==> config.mk <==
export PLATFORM = asap7
export DESIGN_NAME = ulpi_link_engine
export DESIGN_NICKNAME = d
export VERILOG_FILES = /design/src/rtl/ulpi_link_engine.sv
export SDC_FILE = /design/constraint.sdc
export NUM_CORES = 1
export LEC_CHECK = 0
export ABC_CLOCK_PERIOD_IN_PS = 333
export BUFFER_PORTS_ARGS = -buffer_cell BUFx2_ASAP7_75t_R
export CAP_MARGIN = 20
export CORE_MARGIN = 1.2
export CORE_UTILIZATION = 60
export CORNER = BC
export CTS_BUF_LIST = BUFx8_ASAP7_75t_R
export CTS_CLUSTER_DIAMETER = 40
export DETAILED_ROUTE_END_ITERATION = 10
export MAX_ROUTING_LAYER = M5
export PLACE_DENSITY_LB_ADDON = 0.08
export SKIP_CTS_REPAIR_TIMING = 1
export SLEW_MARGIN = 0
export SYNTH_ARGS = -nofsm -noshare
export SYNTH_HDL_FRONTEND = slang
export SYNTH_SLANG_ARGS = --single-unit
==> constraint.sdc <==
# times in ps, capacitances in fF
create_clock -name CLKOUT -period 333 [get_ports CLKOUT]
set_clock_uncertainty 5 [all_clocks]
set_input_delay 16.65 -clock CLKOUT [delete_from_list [all_inputs] [get_ports CLKOUT]]
set_output_delay 16.65 -clock CLKOUT [all_outputs]
set_load 10 [all_outputs]
==> src/rtl/ulpi_link_engine.sv <==
// ulpi_link_engine: ULPI link-layer engine in the PHY (CLKOUT) clock domain.
// Runs a timed PHY reset, then arbitrates the ULPI bus between PHY RX traffic,
// user register writes/reads and user PID transmits, and captures received
// packets into a small byte buffer.
// Optional feature macro: ULPI_AUTOCFG_EN -- when defined, OTG_CTRL <- 0x00 and
// FUNC_CTRL <- 0x45 are written automatically after the PHY reset.
module ulpi_link_engine #(
  parameter int RST_CYCLES = 100000,
  parameter int RX_DEPTH   = 16,
  parameter int RX_AW      = 4
) (
  input  logic             CLKOUT,
  input  logic             RESET,
  input  logic             ulpi_dir,
  input  logic             ulpi_nxt,
  output logic             ulpi_stp,
  input  logic [7:0]       ulpi_data_i,
  output logic [7:0]       ulpi_data_o,
  output logic             ulpi_data_oe,
  output logic             phy_rst,
  output logic             ready,
  input  logic             reg_req,
  input  logic             reg_we,
  input  logic [5:0]       reg_addr,
  input  logic [7:0]       reg_wdata,
  output logic             reg_ack,
  output logic [7:0]       reg_rdata,
  input  logic             tx_req,
  input  logic [3:0]       tx_pid,
  output logic             tx_ack,
  output logic [1:0]       linestate,
  output logic             rx_active,
  output logic             rx_pkt_valid,
  output logic [RX_AW:0]   rx_pkt_len,
  output logic             rx_pkt_ovf,
  input  logic [RX_AW-1:0] rx_rd_addr,
  output logic [7:0]       rx_rd_data
);
  localparam int RST_CW = $clog2(RST_CYCLES + 1);
`ifdef ULPI_AUTOCFG_EN
  localparam logic CFG_EN = 1'b1;
`else
  localparam logic CFG_EN = 1'b0;
`endif

  typedef enum logic [3:0] {
    ST_PHY_RST, ST_AUTOCFG, ST_IDLE, ST_RX, ST_TX_CMD, ST_TX_STP,
    ST_REGW_CMD, ST_REGW_DATA, ST_REGW_STP, ST_REGR_CMD, ST_REGR_TURN, ST_REGR_DATA
  } state_t;

  state_t            r_state, w_state_nxt, w_arb_state;
  logic [RST_CW-1:0] r_rst_cnt;
  logic [1:0]        r_cfg_step;
  logic              r_rd_done, r_dir_q;
  logic              r_stp, r_phy_rst, r_ready, r_reg_ack, r_tx_ack;
  logic [7:0]        r_data_o, r_reg_rdata, r_rd_data;
  logic [1:0]        r_linestate;
  logic              r_rx_active, r_open, r_ovf, r_pkt_valid, r_pkt_ovf;
  logic [RX_AW:0]    r_cnt, r_pkt_len;
  logic [7:0]        r_mem [RX_DEPTH];

  logic              w_cfg_active, w_rd_latch, w_rx_cyc, w_rxcmd, w_rxbyte, w_store;
  logic              w_rxact_cmd, w_dir_fall, w_open_evt, w_close_evt, w_open_nxt;
  logic [5:0]        w_wr_addr;
  logic [7:0]        w_wr_data, w_data_o_nxt;

  // Auto-config sequencing and write-path operand selection
  always_comb begin
    w_cfg_active = CFG_EN && (r_cfg_step != 2'd2);
    if (w_cfg_active) begin
      w_wr_addr = (r_cfg_step == 2'd0) ? 6'h0A : 6'h04;
      w_wr_data = (r_cfg_step == 2'd0) ? 8'h00 : 8'h45;
    end else begin
      w_wr_addr = reg_addr;
      w_wr_data = reg_wdata;
    end
  end

  // RX path decode: RXCMD vs packet byte, packet open/close events
  always_comb begin
    w_rd_latch  = (r_state == ST_REGR_DATA) && !r_rd_done && ulpi_dir;
    // dir must have been high last cycle too: the rising-dir cycle is a turnaround
    w_rx_cyc    = (r_state != ST_PHY_RST) && ulpi_dir && r_dir_q && !w_rd_latch;
    w_rxcmd     = w_rx_cyc && !ulpi_nxt;
    w_rxbyte    = w_rx_cyc && ulpi_nxt && r_open;
    w_store     = w_rxbyte && (r_cnt < (RX_AW+1)'(RX_DEPTH));
    w_rxact_cmd = (ulpi_data_i[5:4] == 2'b01);
    w_dir_fall  = (r_state != ST_PHY_RST) && !ulpi_dir && r_dir_q;
    w_open_evt  = w_rxcmd && w_rxact_cmd && !r_rx_active;
    w_close_evt = r_open && ((w_rxcmd && !w_rxact_cmd) || w_dir_fall);
    if (w_open_evt) begin
      w_open_nxt = 1'b1;
    end else if (w_close_evt) begin
      w_open_nxt = 1'b0;
    end else begin
      w_open_nxt = r_open;
    end
  end

  // Bus request arbitration: pending auto-config, then tx, then register access
  always_comb begin
    if (w_cfg_active) begin
      w_arb_state = ST_AUTOCFG;
    end else if (tx_req) begin
      w_arb_state = ST_TX_CMD;
    end else if (reg_req) begin
      w_arb_state = reg_we ? ST_REGW_CMD : ST_REGR_CMD;
    end else begin
      w_arb_state = ST_IDLE;
    end
  end

  // Next-state logic; dir rising in a command/data state aborts to the RX path
  always_comb begin
    w_state_nxt = r_state;
    case (r_state)
      ST_PHY_RST:   w_state_nxt = (r_rst_cnt == RST_CW'(RST_CYCLES - 1)) ?
                                  (CFG_EN ? ST_AUTOCFG : ST_IDLE) : ST_PHY_RST;
      ST_AUTOCFG:   w_state_nxt = ulpi_dir ? ST_RX : (w_cfg_active ? ST_REGW_CMD : ST_IDLE);
      ST_IDLE:      w_state_nxt = ulpi_dir ? ST_RX : w_arb_state;
      ST_RX:        w_state_nxt = ulpi_dir ? ST_RX : w_arb_state;
      ST_TX_CMD:    w_state_nxt = ulpi_dir ? ST_RX : (ulpi_nxt ? ST_TX_STP : ST_TX_CMD);
      ST_TX_STP:    w_state_nxt = ST_IDLE;
      ST_REGW_CMD:  w_state_nxt = ulpi_dir ? ST_RX : (ulpi_nxt ? ST_REGW_DATA : ST_REGW_CMD);
      ST_REGW_DATA: w_state_nxt = ulpi_dir ? ST_RX : (ulpi_nxt ? ST_REGW_STP : ST_REGW_DATA);
      ST_REGW_STP:  w_state_nxt = w_cfg_active ? ST_AUTOCFG : ST_IDLE;
      ST_REGR_CMD:  w_state_nxt = ulpi_dir ? ST_RX : (ulpi_nxt ? ST_REGR_TURN : ST_REGR_CMD);
      ST_REGR_TURN: w_state_nxt = ulpi_dir ? ST_REGR_DATA : ST_REGR_TURN;
      ST_REGR_DATA: w_state_nxt = ulpi_dir ? ST_REGR_DATA : ST_IDLE;
      default:      w_state_nxt = ST_PHY_RST;
    endcase
  end

  // Bus byte to drive in the upcoming state
  always_comb begin
    w_data_o_nxt = 8'h00;
    case (w_state_nxt)
      ST_TX_CMD:    w_data_o_nxt = {4'h4, tx_pid};
      ST_REGW_CMD:  w_data_o_nxt = {2'b10, w_wr_addr};
      ST_REGW_DATA: w_data_o_nxt = w_wr_data;
      ST_REGR_CMD:  w_data_o_nxt = {2'b11, reg_addr};
      default:      w_data_o_nxt = 8'h00;
    endcase
  end

  // FSM state, PHY reset timer, auto-config step and read-latch bookkeeping
  always_ff @(posedge CLKOUT) begin
    if (!RESET) begin
      r_state    <= ST_PHY_RST;
      r_rst_cnt  <= {RST_CW{1'b0}};
      r_cfg_step <= 2'd0;
      r_rd_done  <= 1'b0;
      r_dir_q    <= 1'b0;
    end else begin
      r_state   <= w_state_nxt;
      r_dir_q   <= ulpi_dir;
      r_rd_done <= (r_state == ST_REGR_DATA) ? (r_rd_done | w_rd_latch) : 1'b0;
      if (r_state == ST_PHY_RST) begin
        r_rst_cnt <= r_rst_cnt + RST_CW'(1);
      end
      if ((r_state == ST_REGW_STP) && w_cfg_active) begin
        r_cfg_step <= r_cfg_step + 2'd1;
      end
    end
  end

  // Registered bus and handshake outputs, decoded from the upcoming state
  always_ff @(posedge CLKOUT) begin
    if (!RESET) begin
      r_data_o    <= 8'h00;
      r_stp       <= 1'b0;
      r_phy_rst   <= 1'b1;
      r_ready     <= 1'b0;
      r_tx_ack    <= 1'b0;
      r_reg_ack   <= 1'b0;
      r_reg_rdata <= 8'h00;
    end else begin
      r_data_o  <= w_data_o_nxt;
      r_stp     <= (w_state_nxt == ST_TX_STP) || (w_state_nxt == ST_REGW_STP);
      r_phy_rst <= (w_state_nxt == ST_PHY_RST);
      r_ready   <= (w_state_nxt == ST_IDLE) && !w_open_nxt;
      r_tx_ack  <= (w_state_nxt == ST_TX_STP);
      r_reg_ack <= ((w_state_nxt == ST_REGW_STP) && !w_cfg_active) || w_rd_latch;
      if (w_rd_latch) begin
        r_reg_rdata <= ulpi_data_i;
      end
    end
  end

  // RXCMD tracking, packet byte count, overflow and end-of-packet report
  always_ff @(posedge CLKOUT) begin
    if (!RESET) begin
      r_linestate <= 2'b00;
      r_rx_active <= 1'b0;
      r_open      <= 1'b0;
      r_cnt       <= {(RX_AW+1){1'b0}};
      r_ovf       <= 1'b0;
      r_pkt_valid <= 1'b0;
      r_pkt_len   <= {(RX_AW+1){1'b0}};
      r_pkt_ovf   <= 1'b0;
    end else begin
      r_open      <= w_open_nxt;
      r_pkt_valid <= w_close_evt;
      if (w_rxcmd) begin
        r_linestate <= ulpi_data_i[1:0];
        r_rx_active <= w_rxact_cmd;
      end else if (w_dir_fall) begin
        r_rx_active <= 1'b0;
      end
      if (w_open_evt) begin
        r_cnt <= {(RX_AW+1){1'b0}};
        r_ovf <= 1'b0;
      end else if (w_store) begin
        r_cnt <= r_cnt + (RX_AW+1)'(1);
      end else if (w_rxbyte) begin
        r_ovf <= 1'b1;
      end
      if (w_close_evt) begin
        r_pkt_len <= r_cnt;
        r_pkt_ovf <= r_ovf;
      end
    end
  end

  // Packet buffer: single write port, registered read port
  always_ff @(posedge CLKOUT) begin
    if (w_store) begin
      r_mem[r_cnt[RX_AW-1:0]] <= ulpi_data_i;
    end
    r_rd_data <= r_mem[rx_rd_addr];
  end

  assign ulpi_data_oe = ~ulpi_dir;
  assign ulpi_data_o  = r_data_o;
  assign ulpi_stp     = r_stp;
  assign phy_rst      = r_phy_rst;
  assign ready        = r_ready;
  assign reg_ack      = r_reg_ack;
  assign reg_rdata    = r_reg_rdata;
  assign tx_ack       = r_tx_ack;
  assign linestate    = r_linestate;
  assign rx_active    = r_rx_active;
  assign rx_pkt_valid = r_pkt_valid;
  assign rx_pkt_len   = r_pkt_len;
  assign rx_pkt_ovf   = r_pkt_ovf;
  assign rx_rd_data   = r_rd_data;

endmodule

# Word-level counts from Yosys, hierarchy flattened
# Memories as Yosys holds them, arrays and structs flattened. A register that Yosys moved wholly into a read port is not among the register bits.
# Cells that the tools add are included.
# totals
memories	1
out_inout_bits	40
ff_bits	61
mem_bits_ro	0
inputBits	37
mem_bits_rw	128
word_cells	106
latchBits	0
# mem_list
memory	words	width	rd	rd_ports_with_merged_regs	wr	line	text
r_mem	16	8	1	1	1	60	logic [7:0] r_mem [RX_DEPTH];
# classes
muxes	24
n_lt_le_gt_ge	1
add_sub_neg	2
eq_ne	20
n_reduce_logical	35
bitwise_logic	4
shift	0
n_div	0
mul	0
# op_table
op	n
$pmux W4 S10	1
$eq A4 B3 Y1 const B	8
$mux W4	8
$pmux W8 S4	1
$eq A4 B4 Y1 const B	6
$add A17 B1 Y17 const B	1
$eq A17 B17 Y1 const B	1
$logic_and A1 B1 Y1	16
$eq A4 B2 Y1 const B	3
$mux W1	10
$logic_not A4 Y1	2
$logic_not A1 Y1	7
$mux W3	2
$reduce_or A2 Y1	3
$add A5 B1 Y5 const B	1
$lt A5 B5 Y1 const B	1
$eq A4 B1 Y1 const B	1
$mux W2	2
$reduce_and A2 Y1	2
$reduce_bool A4 Y1	1
$logic_or A1 B1 Y1	3
$not A1 Y1	3
$eq A2 B1 Y1 const B	1
$reduce_bool A2 Y1	1
$or A1 B1 Y1	1

# Logic depth before layout (Yosys ltp)
# Gate-level depths: netlist (run 1).
# logic_depth
depth_word	13
mapped_depth	11
depth_no_buf	6

# Least setup slack after synthesis (run 1)
# OpenSTA, ideal clock, no wires.
# synth_timing
path_type	reg-to-reg
from	register r_state[0]
to	memory r_mem[1][5]
setup_time_ps	15.1
path_stages_with_launch	11
period_less_slack_ps	264.2
setup_slack_ps	68.8
required_ps	312.9
arrival_ps	244.1
n_path_buf	4
path_cell_list	DFFHQNx1 AND4x2 OR3x2 OR5x1 BUFx6f BUFx12f OR4x1 BUFx6f BUFx6f NAND2x1 OA21x2
# synth_between
elab_chain_cells	10
elab_cells_between_ends	13
cone_classes	1 x eq/ne; 2 x mux; 10 x reduce/logical
# synth_rtl
element	line	text
start: declaration	51	state_t r_state, w_state_nxt, w_arb_state;
start signal: assignment	155	r_state <= w_state_nxt;
$eq A4 B4 Y1	81	w_rd_latch = (r_state == ST_REGR_DATA) && !r_rd_done && ulpi_dir;
$logic_and A1 B1 Y1 (2 in series)	81	
$logic_not A1 Y1	83	w_rx_cyc = (r_state != ST_PHY_RST) && ulpi_dir && r_dir_q && !w_rd_latch;
$logic_and A1 B1 Y1 (*)	83	
$logic_and A1 B1 Y1 (*) (2 in series)	85	w_rxbyte = w_rx_cyc && ulpi_nxt && r_open;
$logic_and A1 B1 Y1 (*)	86	w_store = w_rxbyte && (r_cnt < (RX_AW+1)'(RX_DEPTH));
$mux W1 (*)	227	if (w_store) begin
$mux W1 (not written as such) (*)	228	r_mem[r_cnt[RX_AW-1:0]] <= ulpi_data_i;
end: declaration	60	
# Every way passes the cells marked *; elsewhere a longest branch is shown, timed or not.

# Final worst setup path (run 1)
# layout_timing
from	register r_state[1]
to	memory r_mem[14][1]
# The elaborated chain is that of the path after synthesis.

==> metrics.cfg, run 1 <==
[status]
run_status=finished, violations left
violations=hold timing

[logic_synthesis]
ys_seq_area_share_pct=41.1
synthTopCellsByArea=DFFHQNx1 (41%), NAND2x1 (13%), OA21x2 (11%), OA211x2 (7.0%), BUFx2 (3.9%)
synth-async-reset-ratio_pct=0
synth_comb_area_leader=compound AO/OA/AOI/OAI gates
syn_area_um2=140
synthSimpleGateAreaFrac_pct=23.3
synth.avg_cell_area_um2=0.127
synth_cell_types=36
synthCells=1098
synth_top_area_share_pct=41.1
synth_ff_type=DFFHQNx1
synthXorXnorAreaFrac_pct=1.03
synth_fa_ha_area_share_pct=0
yosysTopAreaCell=DFFHQNx1
ys_ff_latch=197
synth_warnings=1
syn-num-nets=1135
synth_compound_area_share_pct=24.6

[setup_path]
critPathArrivalTime_ps=328
cp-end-kind=register
required_ps=369
critPathKind=register to register
start_kind=register
path_max_fanout=18

[flow_run]
maxCapViolCount=0

[power_and_ir_drop]
pwr-share-comb_pct=10.9
vdd_drop_max_uv=4960
p_sw_w=0.000461
powerDensity_nw_per_um2=11800
p_sw_share_pct=26.4
clkPwrFrac_pct=35.3
internal_power_w=0.00128
leakagePower_nw=97.3
seq_power_share_pct=53.8

[finish]
stdcell_count=1252
design_area_um2=147
layout-drive-gt1-share_pct=38.2
final_nets=1166
synthToLayoutAreaGrowth_pct=5.57
diodes=0

[floorplanning]
ios=77
dieHeight_um=17.7
core-area_um2=225
fp.dieW_um=17.7
dieArea_um2=312
start_util_pct=62.0
num_rows=55

[route]
dr.pass1.iters=4
via_count=9249
remaining_drc_errors=0
wl_per_cell_um=2.07
via_per_inst=7.39
finalWirelength_mm=2.59
drtIter0Drc=251
ant_nets=0

[clocking]
cts-root-buf=BUFx8
clk_pin_slew_ps=17
cts_buffer_depth=2
htreeDepth=4
cts.sinks=197
insertion_delay_ps=51
cts_tree=built
cts_buffers=17

[global_routing]
grt_pass1_wl_mm=4.05
grt_usage_pct=13.2
grt_pass1_vias=8161
grt_max_degree=53
grt_overflow=0

[sta]
finalSetupViolCount=0
worst_pin_slew_ps=178
max_freq_ghz=3.42
timing.hold.ws_ps=-0.680
fin_setup_tns_ps=0
final_max_slew_viol_count=0
min_period_ps=292
rsz0062_at_grt=no
slew_headroom_pct=44.4
final.period_utilization_pct=87.7
finalHoldViolations=1

[worst_hold_path]
worstHoldPathType=primary input to register

[place]
port_buffers=76
dpl_cell_area_um2=142
hpwlAfterDp_mm=1.72
dp.cells=1209
place.gp.congestion=0.626

[power by group through the flow]
stage,logic [W],registers (W),clock network (W)
2_1_floorplan,0.000159,0.000967,0
3_3_place_gp,0.000186,0.000969,0
3_5_place_dp,0.000187,0.000968,0
4_1_cts,0.000188,0.000938,0.000620
5_1_grt,0.000198,0.000939,0.000645
6_report,0.000190,0.000937,0.000616
[Yosys cell counts, types with 5 or more instances]
cell type	instances
OR2x2	12
OA221x2	6
NAND2x1	210
AND3x1	34
BUFx6f	15
INVx1	121
OR3x1	31
OAI21x1	15
NOR2x1	7
OA211x2	84
DFFHQNx1	197
XNOR2x2	5
AOI21x1	5
OR4x1	17
AO21x1	40
AND4x1	10
OA21x2	155
OR5x1	7
BUFx2	75
AND2x2	23
[per-layer routing]
layer	track usage, %	wire length (um)	up-vias
M7	-	0	-
M6	-	0	0
M5	1.63	45	0
M4	2.93	214	41
M3	19.5	1230	410
M2	25.3	1110	5067
M1	-	-	3731
[metrics by stage]
step	hold WS, ps	util [%]	power, W	worst slack, ps
floorplan	15.3	-	0.00113	68.8
global placement	32.7	62.9	0.00115	44.5
detailed placement	32.3	62.9	0.00116	41.3
CTS	-14.7	65.1	0.00175	43.6
global route	0.0841	65.4	0.00178	32.2
finish	-0.680	65.4	0.00174	40.8
[logic make-up (layout without fill, tap and decap cells)]
kind of cell / count (synthesis) / count (layout)
AOI/OAI and AO/OA: 314 / 314
buffers and inverters: 218 / 262
DFF: 197 / 197
and+or+nand+nor: 360 / 360
xor gates and xnor gates: 9 / 9
[cells in the final DEF, fill, tap and decap left out, types with 4 or more instances in the layout]
| cell type | instances |
|---|---|
| BUFx8 | 18 |
| BUFx3 | 20 |
| OAI21x1 | 15 |
| OR5x1 | 7 |
| INVx1 | 123 |
| INVx5 | 4 |
| OR2x2 | 12 |
| INVx4 | 5 |
| XNOR2x2 | 5 |
| NAND2x1 | 210 |
| DFFHQNx1 | 197 |
| XOR2x2 | 4 |
| AND3x1 | 34 |
| AND4x1 | 10 |
| AO21x1 | 40 |
| OA221x2 | 6 |
| NOR3x1 | 4 |
| OA211x2 | 84 |
| NOR2x1 | 7 |
| OA21x2 | 155 |
| BUFx2 | 87 |
| OR3x1 | 31 |
| AND2x2 | 23 |
| OR4x1 | 17 |
| AOI21x1 | 5 |
[final timing paths]
kind / start / endpoint / slack, ps / depth (start not counted)
worst max-delay path: r_state[1] / r_mem[14][1] / 41 / 7
worst min-delay path: ulpi_data_i[2] / r_mem[2][2] / -0.7 / 2
worst max register to register: r_state[1] / r_mem[14][1] / 41 / 7
worst min register to register: r_ovf / r_ovf / 32 / 1
[flip-flops by register name, summed over array words and instances (netlist names), 2 cells and up]
name,count
r_mem,128
r_rst_cnt,17
reg_rdata,8
rx_rd_data,8
ulpi_data_o,8
r_cnt,5
rx_pkt_len,5
r_state,4
linestate,2
[area by class of cell]
cell class	instances	area [um2]
Sequential cell	197	57.4
Tap cell	110	3.21
Timing Repair Buffer	108	8.24
Multi-Input combinational cell	683	68.3
Clock buffer	18	3.15
Fill cell	1238	77.9
Inverter	122	5.35
Clock inverter	14	1.71
[critical path, cell delays in order, from the launching register on]
cell and delay [ps]:
DFFHQNx1 48, AND4x2 26, OR3x2 33, OR5x1 37
BUFx3 26, OR4x1 66, NAND2x1 19, OA21x2 18
No activity file was read; power rests on OpenSTA's default activity.
==> inputs of run 2 (changes only) <==
Settings changed: CORE_UTILIZATION 60 to 50.
==> run 2 against run 1 <==
The run now ends clean. Via count decreased by 0.37%. Power is 0.53% lower. Utilization decreased by 11 points.
==> metrics.cfg, run 2 (same netlist as run 1, synthesis figures left out) <==
[finish]
largest_register_ffs=128  ; unchanged
multiInputGateArea_um2=68.3  ; unchanged
synthToLayoutAreaGrowth_pct=5.80
final_nets=1168  ; +0.17%
layout-drive-gt1-share_pct=38.2  ; +0.054 points
num-fill-cells=1471  ; +19%
diodes=0  ; unchanged
final_cell_mix=NAND2x1 (210), DFFHQNx1 (197), OA21x2 (155)
regArea_um2=57.4  ; unchanged
final_common_cell=NAND2x1

[power_and_ir_drop]
leakagePower_nw=97.0  ; -0.25%
vdd_drop_max_uv=5550  ; +12%
powerDensity_nw_per_um2=11700  ; -0.75%
power_w=0.00173  ; -0.53%

[status]
run_status=finished, final reports clean

[setup_path]
critical_path_buf_inv_count=3  ; +2
cp_common_cell=BUFx3
reg2reg_depth=8  ; +1
critPathArrivalTime_ps=320  ; -8 ps
endpoint=r_mem[9][4]
cpMaxStageDelayCell=OR4x1
start_kind=register
max_stage_delay_ps=66  ; about the same
path_max_fanout=19  ; +1
critPathKind=register to register
startpoint=r_state[3]
rr_endpoint=r_mem[9][4]
crit_family=simple AND/OR/NAND/NOR gates
reg2reg_slack_ps=48  ; +8 ps
r2r_start=r_state[3]
cp-end-kind=register
crit_chain=BUFx3 -> INVx1 -> AND4x2 -> OR5x1 -> BUFx3 -> OR4x1 -> NAND2x1 -> OA21x2
path_depth=8  ; +1
required_ps=368  ; about the same

[route]
via_count=9215  ; -0.37%
drtIter0Drc=275  ; +9.6%
wl_per_cell_um=2.12  ; +2.5%
dr.pass1.iters=4  ; unchanged
finalWirelength_mm=2.69  ; +3.6%
via_per_inst=7.28  ; -1.4%
remaining_drc_errors=0  ; unchanged
ant_nets=0  ; unchanged

[place]
port_buffers=76  ; unchanged
place.gp.congestion=0.592  ; -5.5%
hpwlAfterDp_mm=1.77  ; +2.9%

[global_routing]
grt_pass1_vias=8166  ; +0.061%
grt_overflow=0  ; unchanged
grt_pass1_wl_mm=4.17  ; +2.9%
grt_max_degree=53  ; unchanged
grt_usage_pct=11.6  ; -1.6 points

[clocking]
htreeDepth=4  ; unchanged
cts_tree=built
cts_buffers=17  ; unchanged
cts-root-buf=BUFx8
cts_buffer_depth=2  ; unchanged
cts.sinks=197  ; unchanged
clk_pin_slew_ps=18  ; +2 ps
insertion_delay_ps=51  ; about the same

[floorplanning]
dieArea_um2=365  ; +17%
start_util_pct=51.0  ; -11 points
fp.dieW_um=19.1  ; +8.2%
num_rows=61  ; +11%
ios=77  ; unchanged
dieHeight_um=19.1  ; +8.2%
core-area_um2=274  ; +22%

[sta]
fin_setup_tns_ps=0  ; unchanged
max_freq_ghz=3.51  ; +2.7%
rsz0062_at_grt=no
final_max_slew_viol_count=0  ; unchanged
finalSetupViolCount=0  ; unchanged
slew_headroom_pct=43.0  ; -1.5 points
final.period_utilization_pct=85.5  ; -2.3 points
min_period_ps=285  ; -7.56 ps
worst_pin_slew_ps=183  ; +4.75 ps
finalHoldViolations=0  ; -1

[flow_run]
maxCapViolCount=0  ; unchanged

[worst_hold_path]
worstHoldPathType=primary input to register
hold_start=ulpi_data_i[6]

run 2: cell types whose count changed in the layout (fill, tap and decap cells not counted):
cell          before  now
BUFx2             87   90
INVx3              1    0
INVx5              4    0
INVx2              1    2
CKINVDCx5p33       0    1
BUFx3             20   19
BUFx8             18   17
INVx6              0    4
CKINVDCx6p67       2    1
run 2: worst min-delay path by stage:
| stage | end | depth (start not counted) |
|---|---|---|
| final | r_mem[8][6] | 2 |
| after global routing | r_mem[0][1] | 2 |
| after CTS | rx_rd_data[7] | 2 |
| after detailed placement | r_ovf | 1 |
| after global placement | r_ovf | 1 |
| after floorplan | r_state[1] | 1 |
run 2: layout make-up:
cell class | count | area share [%]
flip-flops and latches | 197 | 38.9
inverters | 122 | 3.62
multi-input cells | 683 | 46.2
clock inverters | 14 | 1.16
well taps | 122 | 2.41
clock buffers | 17 | 2.01
repair buffers | 110 | 5.67
run 2: power breakdown:
part | switching [W] | internal [W] | total (W)
Clock | 0.000346 | 0.000259 | 0.000605
Combinational | 0.0000970 | 0.0000949 | 0.000192
Sequential | 0.0000210 | 0.000916 | 0.000937
run 2: per-stage QoR:
step	cell area [um2]	worst slack (ps)	std cells	hold slack, ps	util, %
after floorplan	140	68.8	1098	15.3	-
after global placement	142	51.7	1220	31.4	51.8
after detailed placement	142	50.6	1220	31.8	51.8
after CTS	147	50.5	1251	-16.7	53.6
after global routing	148	39.2	1265	1.01	53.9
final	148	48.4	1265	2.00	53.9
run 2: routing by layer:
layer  track usage (%)  vias up  routed length, um
M7                   -        -                  0
M6                   -        0                  0
M5                1.67        0                 42
M4                2.19       35                155
M3                17.5      352               1290
M2                21.9     5094               1190
M1                   -     3734                  -
run 2: worst reg2reg max path: stages, from the launching register on:
cell and delay (ps):
DFFHQNx1 40, BUFx3 23, INVx1 21, AND4x2 20, OR5x1 31, BUFx3 25, OR4x1 68, NAND2x1 24
OA21x2 18
==> inputs of run 3 (changes only) <==
Settings changed: CORE_UTILIZATION 50 to 40, MAX_ROUTING_LAYER M5 to default.
==> run 3 against run 2 <==
Sequential share of layout area is 0.092 points higher. Die area up 22%. Power down 1.1%. Critical path type unchanged. Critical endpoint is now r_mem[7][1]. Design area shrank 0.24%. Count of clock-buffer cells in the layout did not move. Highest routed layer unchanged. Cell count rose by 1.0%.
==> metrics.cfg, run 3 (same netlist as run 1, synthesis figures left out) <==
[route]
remaining_drc_errors=0  ; unchanged
ant_nets=0  ; unchanged
wl_per_cell_um=2.26  ; +6.4%
via_per_inst=7.19  ; -1.3%
via_count=9190  ; -0.27%
finalWirelength_mm=2.89  ; +7.4%
drtIter0Drc=189  ; -31%
dr.pass1.iters=3  ; -1

[sta]
slew_headroom_pct=44.1  ; +1.2 points
final_max_slew_viol_count=0  ; unchanged
finalHoldViolations=0  ; unchanged
rsz0062_at_grt=no
finalSetupViolCount=0  ; unchanged
worst_pin_slew_ps=179  ; -3.68 ps
min_period_ps=304  ; +19.8 ps
max_freq_ghz=3.28  ; -6.5%
final.period_utilization_pct=91.4  ; +5.9 points
fin_setup_tns_ps=0  ; unchanged

[worst_hold_path]
hold_start=ulpi_data_i[1]
min_path_cells=2  ; unchanged
worstHoldPathType=primary input to register
whs_endpoint=r_mem[5][1]

[finish]
largest_register_ffs=128  ; unchanged
regArea_um2=57.4  ; unchanged
final_cell_mix=NAND2x1 (210), DFFHQNx1 (197), OA21x2 (155)
final_nets=1166  ; -0.17%
design_area_um2=147  ; -0.24%
diodes=0  ; unchanged
synthToLayoutAreaGrowth_pct=5.55
final_common_cell=NAND2x1
num-fill-cells=1779  ; +21%
layout-drive-gt1-share_pct=38.2  ; -0.054 points
multiInputGateArea_um2=68.3  ; unchanged

[global_routing]
grt_pass1_vias=8187  ; +0.26%
grt_usage_pct=7.89  ; -3.7 points
grt_overflow=0  ; unchanged
grt_pass1_wl_mm=4.38  ; +5.1%
grt_max_degree=53  ; unchanged

[setup_path]
reg2reg_depth=8  ; unchanged
start_kind=register
path_max_fanout=16  ; -3
rr_endpoint=r_mem[7][1]
r2r_start=r_state[3]
critPathKind=register to register
reg2reg_slack_ps=29  ; -20 ps
required_ps=369  ; about the same
critPathArrivalTime_ps=341  ; +21 ps
cp-end-kind=register

[power_and_ir_drop]
p_sw_w=0.000452  ; -2.6%
leakagePower_nw=96.9  ; -0.15%
vdd_drop_max_uv=4250  ; -23%
seq_power_share_pct=54.7  ; +0.7 points
pwr-share-comb_pct=11.1  ; about the same
internal_power_w=0.00126  ; -0.55%
powerDensity_nw_per_um2=11600  ; -0.87%
p_sw_share_pct=26.3  ; -0.41 points
clkPwrFrac_pct=34.2  ; -0.7 points

[clocking]
clk_pin_slew_ps=17  ; about the same
insertion_delay_ps=50  ; about the same
cts.sinks=197  ; unchanged
cts_buffers=17  ; unchanged
cts-root-buf=BUFx8
cts_buffer_depth=2  ; unchanged
htreeDepth=4  ; unchanged
cts_tree=built

[floorplanning]
num_rows=68  ; +11%
start_util_pct=40.8  ; -10 points
core-area_um2=342  ; +25%
dieHeight_um=21.1  ; +10%
dieArea_um2=444  ; +22%
ios=77  ; unchanged
fp.dieW_um=21.1  ; +10%

[status]
run_status=finished, final reports clean

[place]
hpwlAfterDp_mm=1.88  ; +6.3%
port_buffers=76  ; unchanged
place.gp.congestion=0.529  ; -11%
dpl_cell_area_um2=142  ; +0.29%

[flow_run]
maxCapViolCount=0  ; unchanged

==> run 3: through the flow <==
step | setup slack, ps | power [W] | utilization [%] | hold slack [ps] | std cells
after floorplan | 68.8 | 0.00113 | - | 15.3 | 1098
after global placement | 34.9 | 0.00116 | 41.6 | 31.3 | 1234
after detailed placement | 30.8 | 0.00116 | 41.6 | 31.9 | 1234
after CTS | 33.3 | 0.00173 | 42.8 | -18.7 | 1266
after global routing | 18.0 | 0.00176 | 43.1 | 0.340 | 1278
final | 28.6 | 0.00172 | 43.1 | 0.403 | 1278
==> run 3: power by group through the flow <==
| stage | combinational [W] | sequential, W | clock, W |
|---|---|---|---|
| 6_report | 0.000191 | 0.000938 | 0.000586 |
| 5_1_grt | 0.000201 | 0.000939 | 0.000621 |
| 4_1_cts | 0.000191 | 0.000939 | 0.000597 |
| 3_5_place_dp | 0.000190 | 0.000968 | 0 |
| 3_3_place_gp | 0.000190 | 0.000969 | 0 |
| 2_1_floorplan | 0.000159 | 0.000967 | 0 |
==> run 3: layout make-up <==
class / count / area share (%)
Clock buffer: 17 / 2.02
Timing Repair Buffer: 108 / 5.58
Sequential cell: 197 / 39.0
Clock inverter: 15 / 0.752
Tap cell: 136 / 2.69
Inverter: 122 / 3.63
Multi-Input combinational cell: 683 / 46.3
==> run 3: routing by layer <==
layer	routed length [um]	GRT usage, %	up-vias
M2	1290	19.1	5110
M4	154	2.16	43
M6	0	0	0
M7	0	0	-
M1	-	-	3731
M3	1390	15.7	306
M5	49	1.29	0
==> run 3: critical path, cell delays in order, from the launching register on <==
cell	delay, ps
DFFHQNx1	40
BUFx3	23
INVx1	20
AND4x2	21
OR5x1	51
BUFx6f	25
OR4x1	64
NAND2x1	20
OA21x2	18
==> run 3: worst max-delay path by stage <==
stage	from	to	slack, ps	cells after the start
finish	r_state[3]	r_mem[7][1]	29	8
global route	r_state[3]	r_mem[5][7]	18	8
CTS	r_state[3]	r_mem[7][5]	33	8
detailed placement	r_state[3]	r_mem[5][0]	31	8
global placement	r_state[3]	r_mem[5][7]	35	8
floorplan	r_state[0]	r_mem[1][5]	69	10
